===== config.mk =====
export PLATFORM = ihp-sg13g2
export DESIGN_NAME = blackjack_hand_tracker
export DESIGN_NICKNAME = d
export VERILOG_FILES = /design/src/rtl/blackjack_hand_tracker_pkg.sv /design/src/rtl/blackjack_card_points.sv /design/src/rtl/blackjack_hand_tracker.sv
export SDC_FILE = /design/constraint.sdc
export NUM_CORES = 1
export LEC_CHECK = 0
export ABC_AREA = 1
export BUFFER_PORTS_ARGS = -buffer_cell sg13g2_buf_2
export CORE_MARGIN = 30
export CORE_UTILIZATION = 57
export DETAILED_ROUTE_END_ITERATION = 8
export MAX_ROUTING_LAYER = Metal4
export PLACE_DENSITY_LB_ADDON = 0.1
export SYNTH_ARGS = -nofsm -noshare
export SYNTH_HDL_FRONTEND = slang
export SYNTH_HIERARCHICAL = 1
export SYNTH_SLANG_ARGS = --single-unit
export TNS_END_PERCENT = 30

===== constraint.sdc =====
create_clock -name clk_dp_i -period 1.6 [get_ports clk_dp_i]
set_clock_uncertainty 0.05 [all_clocks]
set_input_delay 0.48 -clock clk_dp_i [delete_from_list [all_inputs] [get_ports clk_dp_i]]
set_output_delay 0.48 -clock clk_dp_i [all_outputs]
set_load 0.02 [all_outputs]

===== src/rtl/blackjack_hand_tracker_pkg.sv =====
// Shared constants and state encoding for the blackjack hand tracker and the deck path.
package blackjack_hand_tracker_pkg;

    localparam int MAX_CARDS_DEF    = 11;
    localparam int WAIT_TIMEOUT_DEF = 15;
    localparam int DEALER_STAND_DEF = 17;

    localparam logic [3:0] RANK_ACE  = 4'd1;
    localparam logic [3:0] RANK_TEN  = 4'd10;
    localparam logic [3:0] RANK_KING = 4'd13;
    localparam logic [4:0] BLACKJACK = 5'd21;

    // Card code layout agreed with the deck path: rank in the low nibble, suit above it.
    localparam int CARD_RANK_LSB = 0;
    localparam int CARD_RANK_MSB = 3;

    typedef enum logic [1:0] {
        IDLE = 2'd0,
        REQ  = 2'd1,
        WAIT = 2'd2,
        ADD  = 2'd3
    } state_t;

endpackage


===== src/rtl/blackjack_card_points.sv =====
// Combinational rank decoder: blackjack points, ace flag and invalid-rank flag.
module blackjack_card_points
    import blackjack_hand_tracker_pkg::*;
(
    input  logic [3:0] i_rank,
    output logic [3:0] o_points,
    output logic       o_isAce,
    output logic       o_invalid
);

    always_comb begin
        o_points  = 4'd0;
        o_isAce   = 1'b0;
        o_invalid = 1'b0;
        if (i_rank == 4'd0 || i_rank > RANK_KING) begin
            o_invalid = 1'b1;
        end else if (i_rank == RANK_ACE) begin
            o_points = 4'd11;
            o_isAce  = 1'b1;
        end else if (i_rank > RANK_TEN) begin
            o_points = RANK_TEN;
        end else begin
            o_points = i_rank;
        end
    end

endmodule


===== src/rtl/blackjack_hand_tracker.sv =====
// Blackjack hand tracker: requests one card per hit from the deck path and keeps the hand score.
// Defining BLACKJACK_DEALER_AUTO_EN enables dealer auto-play and adds the stand_o output.
module blackjack_hand_tracker
    import blackjack_hand_tracker_pkg::*;
#(
    parameter int MAX_CARDS    = MAX_CARDS_DEF,
    parameter int WAIT_TIMEOUT = WAIT_TIMEOUT_DEF
`ifdef BLACKJACK_DEALER_AUTO_EN
    ,
    parameter int DEALER_STAND = DEALER_STAND_DEF
`endif
) (
    input  logic       clk_dp_i,
    input  logic       rst_dp_i,
    input  logic       new_hand_i,
    input  logic       hit_i,
    input  logic [7:0] card_i,
    input  logic       card_valid_i,
    output logic       req_card_o,
    output logic [4:0] score_o,
    output logic       soft_o,
    output logic [3:0] card_count_o,
    output logic       bust_o,
    output logic       blackjack_o,
    output logic       busy_o,
`ifdef BLACKJACK_DEALER_AUTO_EN
    output logic       stand_o,
`endif
    output logic       err_o
);

    localparam logic [3:0] LP_MAX_CARDS  = 4'(MAX_CARDS);
    localparam logic [3:0] LP_TIMER_LAST = 4'(WAIT_TIMEOUT - 1);
`ifdef BLACKJACK_DEALER_AUTO_EN
    localparam logic [5:0] LP_STAND      = 6'(DEALER_STAND);
    logic                  r_stand;
`endif

    state_t     r_state, w_next;
    logic [4:0] r_score;
    logic [3:0] r_softCount, r_count, r_timer, r_rank;
    logic       r_err;
    logic [3:0] w_points, w_softSum, w_adjSoft;
    logic [5:0] w_sum, w_adjSum;
    logic       w_isAce, w_invalid, w_bust, w_hitOk, w_autoDraw, w_unusedSuit;

    assign w_unusedSuit = ^card_i[7:4];

    blackjack_card_points u_points (
        .i_rank    (r_rank),
        .o_points  (w_points),
        .o_isAce   (w_isAce),
        .o_invalid (w_invalid)
    );

    // Adding a card can push a soft hand over 21; demoting one ace (11 -> 1) always suffices.
    always_comb begin
        w_sum     = {1'b0, r_score} + {2'b00, w_points};
        w_softSum = r_softCount + {3'b000, w_isAce};
        w_adjSum  = w_sum;
        w_adjSoft = w_softSum;
        if (w_sum > {1'b0, BLACKJACK} && w_softSum != 4'd0) begin
            w_adjSum  = w_sum - 6'd10;
            w_adjSoft = w_softSum - 4'd1;
        end
    end

    assign w_bust  = (r_score > BLACKJACK);
    assign w_hitOk = hit_i && !w_bust && (r_count < LP_MAX_CARDS) && (r_score < BLACKJACK);

`ifdef BLACKJACK_DEALER_AUTO_EN
    assign w_autoDraw = !w_invalid && (w_adjSum < LP_STAND) && ((r_count + 4'd1) < LP_MAX_CARDS);
`else
    assign w_autoDraw = 1'b0;
`endif

    always_ff @(posedge clk_dp_i or negedge rst_dp_i) begin
        if (!rst_dp_i) begin
            r_state <= IDLE;
        end else begin
            r_state <= w_next;
        end
    end

    always_comb begin
        w_next = r_state;
        case (r_state)
            IDLE:    if (w_hitOk) w_next = REQ;
            REQ:     w_next = WAIT;
            WAIT:    if (card_valid_i) w_next = ADD;
                     else if (r_timer == LP_TIMER_LAST) w_next = IDLE;
            ADD:     w_next = w_autoDraw ? REQ : IDLE;
            default: w_next = IDLE;
        endcase
        if (new_hand_i) w_next = IDLE;
    end

    // Hand registers; new_hand_i wipes everything, including a card still in flight.
    always_ff @(posedge clk_dp_i or negedge rst_dp_i) begin
        if (!rst_dp_i) begin
            r_score     <= 5'd0;
            r_softCount <= 4'd0;
            r_count     <= 4'd0;
            r_timer     <= 4'd0;
            r_rank      <= 4'd0;
            r_err       <= 1'b0;
`ifdef BLACKJACK_DEALER_AUTO_EN
            r_stand     <= 1'b0;
`endif
        end else if (new_hand_i) begin
            r_score     <= 5'd0;
            r_softCount <= 4'd0;
            r_count     <= 4'd0;
            r_timer     <= 4'd0;
            r_rank      <= 4'd0;
            r_err       <= 1'b0;
`ifdef BLACKJACK_DEALER_AUTO_EN
            r_stand     <= 1'b0;
`endif
        end else begin
            case (r_state)
                REQ: r_timer <= 4'd0;
                WAIT: begin
                    if (card_valid_i) begin
                        r_rank <= card_i[CARD_RANK_MSB:CARD_RANK_LSB];
                    end else if (r_timer == LP_TIMER_LAST) begin
                        r_err <= 1'b1;
                    end else begin
                        r_timer <= r_timer + 4'd1;
                    end
                end
                ADD: begin
                    if (w_invalid) begin
                        r_err <= 1'b1;
                    end else begin
                        r_score     <= w_adjSum[4:0];
                        r_softCount <= w_adjSoft;
                        r_count     <= r_count + 4'd1;
`ifdef BLACKJACK_DEALER_AUTO_EN
                        if (w_adjSum >= LP_STAND && w_adjSum <= {1'b0, BLACKJACK}) r_stand <= 1'b1;
`endif
                    end
                end
                default: ;
            endcase
        end
    end

    always_comb begin
        req_card_o   = (r_state == REQ);
        busy_o       = (r_state != IDLE);
        score_o      = r_score;
        soft_o       = (r_softCount != 4'd0);
        card_count_o = r_count;
        bust_o       = w_bust;
        blackjack_o  = (r_score == BLACKJACK) && (r_count == 4'd2);
        err_o        = r_err;
`ifdef BLACKJACK_DEALER_AUTO_EN
        stand_o      = r_stand;
`endif
    end

endmodule


# Word-level counts from Yosys, hierarchy flattened
# Cells that the tools add are included.
op_classes:
  reduce_logical: 22
  n_mux: 34
  magnitude_cmp: 6
  n_eq_ne: 14
  add_sub_neg: 6
ops:
  columns: ["op", "count"]
  rows:
  - ["$mux 4", 16]
  - ["$mux 5", 4]
  - ["$ne 3x3->1 const B", 4]
  - ["$add 4x1->4 const B", 2]
  - ["$gt 4x4->1 const B", 2]
  - ["$mux 2", 4]
  - ["$pmux 2 s4", 1]
  - ["$pmux 4 s2", 1]
  - ["$reduce_bool 2->1", 4]
  - ["$reduce_bool 4->1", 2]
  - ["$mux 1", 7]
  - ["$add 5x4->6", 1]
  - ["$gt 6x5->1 const B", 1]
  - ["$reduce_and 2->1", 3]
  - ["$reduce_bool 3->1", 2]
  - ["$eq 5x5->1 const B", 1]
  - ["$gt 5x5->1 const B", 1]
  - ["$logic_and 1x1->1", 5]
  - ["$lt 5x5->1 const B", 1]
  - ["$sub 5x4->5 const B", 1]
  - ["$add 4x1->4", 1]
  - ["$eq 2x2->1 const B", 2]
  - ["$eq 4x1->1 const B", 1]
  - ["$eq 4x2->1 const B", 1]
  - ["other kinds (14)", 14]
totals:
  input_bits: 13
  ff_bits: 24
  wordCells: 89

# Logic depth before layout (Yosys ltp)
depth:
  ltp_word: 11
  ltp_mapped: 17
  mapped_depth_nobuf: 17

# By module
# The synthesis kept the hierarchy.
by_module_without_submodules:
  columns: ["mod", "n_inst", "cells_per_inst", "area_per_inst_um2"]
  rows:
  - ["blackjack_hand_tracker", 1, 200, 2658.1]
  - ["blackjack_card_points", 1, 18, 139.7]

# Least setup slack after synthesis
# No wires, ideal clock.
synth_timing:
  path_type: "register to register"
  startpoint: "register r_rank[3]"
  endpoint: "register r_softCount[1]"
  setup_time_ps: 123
  arrival_ps: 1298
  stages_incl_launch_ff: 15
  path_buffers: 0
  setup_slack_ps: 128
  cell_sequence: "dfrbpq_1 nand2_1 nand2_1 a21oi_1 nand2_2 o21ai_1 xor2_1 nand2_2 nand2_2 nand2_2 nand2_2 nand2_2 nor2_2 xnor2_1 o21ai_1"
synth_between:
  elab_chain_len: 11
  word_cells_on_any_way: 23
  cone_classes: "add/sub: 3; order compare: 3; eq/ne: 2; mux: 10; reduce/logical: 5"
synth_rtl:
  columns: ["element", "line_no", "text"]
  rows:
  - ["start, declared", "blackjack_hand_tracker.sv:41", "logic [3:0] r_softCount, r_count, r_timer, r_rank;"]
  - ["start signal, assigned", "blackjack_hand_tracker.sv:125", "r_rank <= card_i[CARD_RANK_MSB:CARD_RANK_LSB];"]
  - ["$gt 4x4->1", "blackjack_card_points.sv:20", "end else if (i_rank > RANK_TEN) begin"]
  - ["$mux 4", "blackjack_card_points.sv:20", null]
  - ["$mux 4", "blackjack_card_points.sv:17", "end else if (i_rank == RANK_ACE) begin"]
  - ["$mux 4 *", "blackjack_card_points.sv:15", "if (i_rank == 4'd0 || i_rank > RANK_KING) begin"]
  - ["named net w_points[0]", "blackjack_hand_tracker.sv:43", "logic [3:0] w_points, w_softSum, w_adjSoft;"]
  - ["$add 5x4->6 *", "blackjack_hand_tracker.sv:58", "w_sum = {1'b0, r_score} + {2'b00, w_points};"]
  - ["$gt 6x5->1 *", "blackjack_hand_tracker.sv:62", "if (w_sum > {1'b0, BLACKJACK} && w_softSum != 4'd0) begin"]
  - ["$logic_and 1x1->1 *", "blackjack_hand_tracker.sv:62", null]
  - ["$mux 4 *", "blackjack_hand_tracker.sv:62", null]
  - ["$mux 4 *", "blackjack_hand_tracker.sv:133", "if (w_invalid) begin"]
  - ["$mux 4 *", "blackjack_hand_tracker.sv:121", "case (r_state)"]
  - ["$mux 4 *", "blackjack_hand_tracker.sv:110", "end else if (new_hand_i) begin"]
  - ["end signal, assigned", "blackjack_hand_tracker.sv:137", "r_softCount <= w_adjSoft;"]
  - ["end, declared", "blackjack_hand_tracker.sv:41", null]
# The timed path passes the listed nets; every way through them passes the cells marked *. The select of a mux whose other input is x is not followed.
# A chain may end at the register's enable or synchronous reset.

# Final worst setup path
layout_timing:
  startpoint: "register r_rank[1]"
  endpoint: "register r_softCount[2]"
# The elaborated chain is that of the path after synthesis.

==> metrics.txt <==
status complete, but fails checks; violated checks negative setup slack; number of antenna diodes 0; net count of the mapped netlist 231; Hold Path Class reg2reg; drt drc 0; Die Wd ~130 um; layout net count 292; core outline area 0.004736 mm^2; first-pass GRT wire length about 8900 um; via count of the first global-routing pass 1,500; most numerous cell in the Yosys netlist nand2_1; mean instance size in the synthesized netlist 12.83 um^2; routed wire length about 5600 um; half-perimeter wire length after placement around 4400 um; routed via count 1,532; DIE AREA 0.01692 mm^2; slowest stage delay, CP 0.21 ns; Clk pwr share approximately 20%; DRC violation total after the first TritonRoute iteration 99; Worst path slowest cell dfrbpq_2; ratio of total power to cell area ~360 mW/mm^2; Cells after DPL 264; starting utilization of the core area 59.08%; largest area contributor in the netlist dfrbpq_1; hold buffer count at cts 0; pin count of the biggest net entering global routing 9; routability congestion estimate 0.6145; fraction of final layout cells sized beyond drive strength 1 around a fifth; Flop pwr share 69.6%; Final Non-Filler Cells 277; endpoints failing hold 0; antenna violations before repair 0; net load switching power roughly 210 uW; part of the power in combinational logic between 10% and 20%; register bit total from synthesis 24; clock tree buffer depth 2; worst rel slew slack 91.26%; io pins 28; Power Internal 998.0 uW; Netlist cell types 21; critical path cell sequence nand2_1 -> nand2_1 -> a21oi_1 -> nand2_2 -> o21ai_1 -> xor2_1 -> nand2_2 -> nand2_2 -> nand2_2 -> nand2_2 -> buf_2 -> nand4_1 -> nand2_1 -> nand2_2 -> nand2_2 -> nand2_2; synthesized instance count 218; top fanout value on the critical path 6; final slew viol count 0; total number of placement rows 18; Tap Cells 0; Post-synth top cells nand2_1 (41), inv_1 (40), dfrbpq_1 (24), o21ai_1 (21), nand3_1 (16); clock root buffer buf_4; final period demand of the worst path 1.655 ns; transition time of the tightest slew-check pin 0.2192 ns; Mapped Area roughly 0.0028 mm^2; total global routing overflow 0; proportion of total power due to net switching 17.64%; Yosys warning count 4; Final Worst Setup Slack -0.05504 ns; register area share after synthesis between 40% and 50%; worst-skew pair later-pin latency 0.19 ns; Critical path buffers and inverters 1; post-detailed-route via-to-cell ratio around 5.5; Synth-to-Final Area Change 20.36%; worst IR drop on VDD ~0.0038 V; ranking of synthesized cells by area dfrbpq_1 (42%), nand2_1 (11%), inv_1 (7.8%), o21ai_1 (6.8%), nand3_1 (5.2%); # fillers 250; critical path launch point type flop; flip-flop cell with the highest count after synthesis dfrbpq_1; TritonCTS clock tree built; setup TNS after final layout -0.08718 ns; leakage between 90 and 100 nW; die span in y roughly 130 um; final cycle utilization of the critical path 103.4%; average wire length per cell after detail routing 20.08 um; 1st-pass router iterations 4; Yosys top cell area share 42.02%; CTS buffer count 5; max-fanout violation count 0; highest attainable clock frequency 0.6042 GHz; total global routing track utilization 6.169%; CTS H-Tree Depth 2; Post-DRT Antenna Nets 0; reported max-cap violation count 0; clock-pin slew reported for the worst setup and hold paths after clock tree synthesis 0.04 ns; unrepaired setup endpoints after global routing yes; CP delay by family, top simple AND/OR/NAND/NOR gates; CP Data Required Time 1.62 ns; CP endpoint kind flop; number of setup violations in the final report 4; data arrival time at the worst-slack endpoint 1.68 ns; Worst Path Class, Setup reg2reg; Sinks on Clock Net 24; number of buffers inserted by port buffering 23; cell with the most instances on the worst path nand2_2
-- per-layer routing --
metal | share of wire [%] | GRT usage, % | vias to the layer above | routed length, um
Metal1 | - | - | 840 | -
Metal2 | 57 | 11.90 | 644 | 3167
Metal3 | 39 | 6.442 | 48 | 2197
Metal4 | 3.6 | 0.07937 | 0 | 198
Metal5 | 0 | - | - | 0
-- placed cells by master (no fill, tap or decap), drive strengths merged, types with 9 or more instances in the layout --
cell type / count
o21ai: 21
nand2: 49
a21oi: 13
dfrbpq: 24
nor2: 16
nor3: 9
nand3: 16
buf: 60
inv: 40
-- layout make-up --
| class | instances | area, um^2 | area share, % |
|---|---|---|---|
| inverter | 40 | 217.7 | 6.466 |
| timing repair buffer | 55 | 442.7 | 13.15 |
| sequential | 24 | 1181 | 35.08 |
| clock buffer | 5 | 72.58 | 2.155 |
| multi-input combinational | 153 | 1453 | 43.16 |
-- power by group through the flow --
stage          clock [mW]  sequential [mW]  combinational [mW]
6_report            0.236            0.843               0.133
5_1_grt             0.263            0.843               0.147
4_1_cts             0.240            0.843               0.129
3_5_place_dp            0            0.853               0.125
3_3_place_gp            0            0.852               0.120
2_1_floorplan           0            0.854              0.0747
-- worst min-delay path: cells and delay by family, from the launching register on --
kind | cells | cell delay [ns]
AO/OA/AOI/OAI | 1 | 0.05
AND/OR/NAND/NOR | 1 | 0.04
flip-flops | 1 | 0.20
-- path summary, 6_finish.rpt --
| check | from | endpoint | slack [ns] | depth (start not counted) |
|---|---|---|---|---|
| max reg2reg | r_rank[1]$_DFFE_PN0P_ | r_softCount[2]$_DFFE_PN0P_ | -0.06 | 16 |
| max in group asynchronous | rst_dp_i | r_softCount[2]$_DFFE_PN0P_ | 0.73 | 2 |
| max | r_rank[1]$_DFFE_PN0P_ | r_softCount[2]$_DFFE_PN0P_ | -0.06 | 16 |
| min | r_timer[2]$_DFFE_PN0P_ | r_timer[2]$_DFFE_PN0P_ | 0.26 | 2 |
| min in group asynchronous | rst_dp_i | r_timer[3]$_DFFE_PN0P_ | 0.48 | 1 |
| min reg2reg | r_timer[2]$_DFFE_PN0P_ | r_timer[2]$_DFFE_PN0P_ | 0.26 | 2 |
-- flip-flops by register name, summed over array words and instances (netlist names) --
| name | count |
|---|---|
| r_softCount | 4 |
| score_o | 5 |
| r_state | 2 |
| err_o | 1 |
| r_rank | 4 |
| r_timer | 4 |
| card_count_o | 4 |
-- kinds of logic (layout without fill, tap and decap cells) --
family          count (synthesis)  in the layout  share of synthesized area [%]
simple gates                  105            105                          31.91
buf+inv                        41            100                          8.042
compound gates                 37             37                          12.32
flops                          24             24                          42.02
xor+xnor                       11             11                          5.707
-- per-stage QoR --
step	hold slack [ns]	worst slack (ns)	instance area [um^2]	utilization, %	power, mW
6_report	0.2642	-0.05504	3368	71.11	1.212
5_1_grt	0.2855	-0.2181	3368	71.11	1.254
4_1_cts	0.2609	-0.001522	3300	69.69	1.212
3_5_place_dp	0.2477	-0.05111	3173	67.01	0.9774
3_3_place_gp	0.2426	0.04456	3173	67.01	0.9717
2_1_floorplan	0.2276	0.1284	2798	-	0.9282
-- what timing repair did --
item                       CTS  global route
pin swaps                    5             8
resized for setup            6            11
setup buffers                5             3
setup endpoints to repair    7             8
Power figures use the tool's default switching activity.
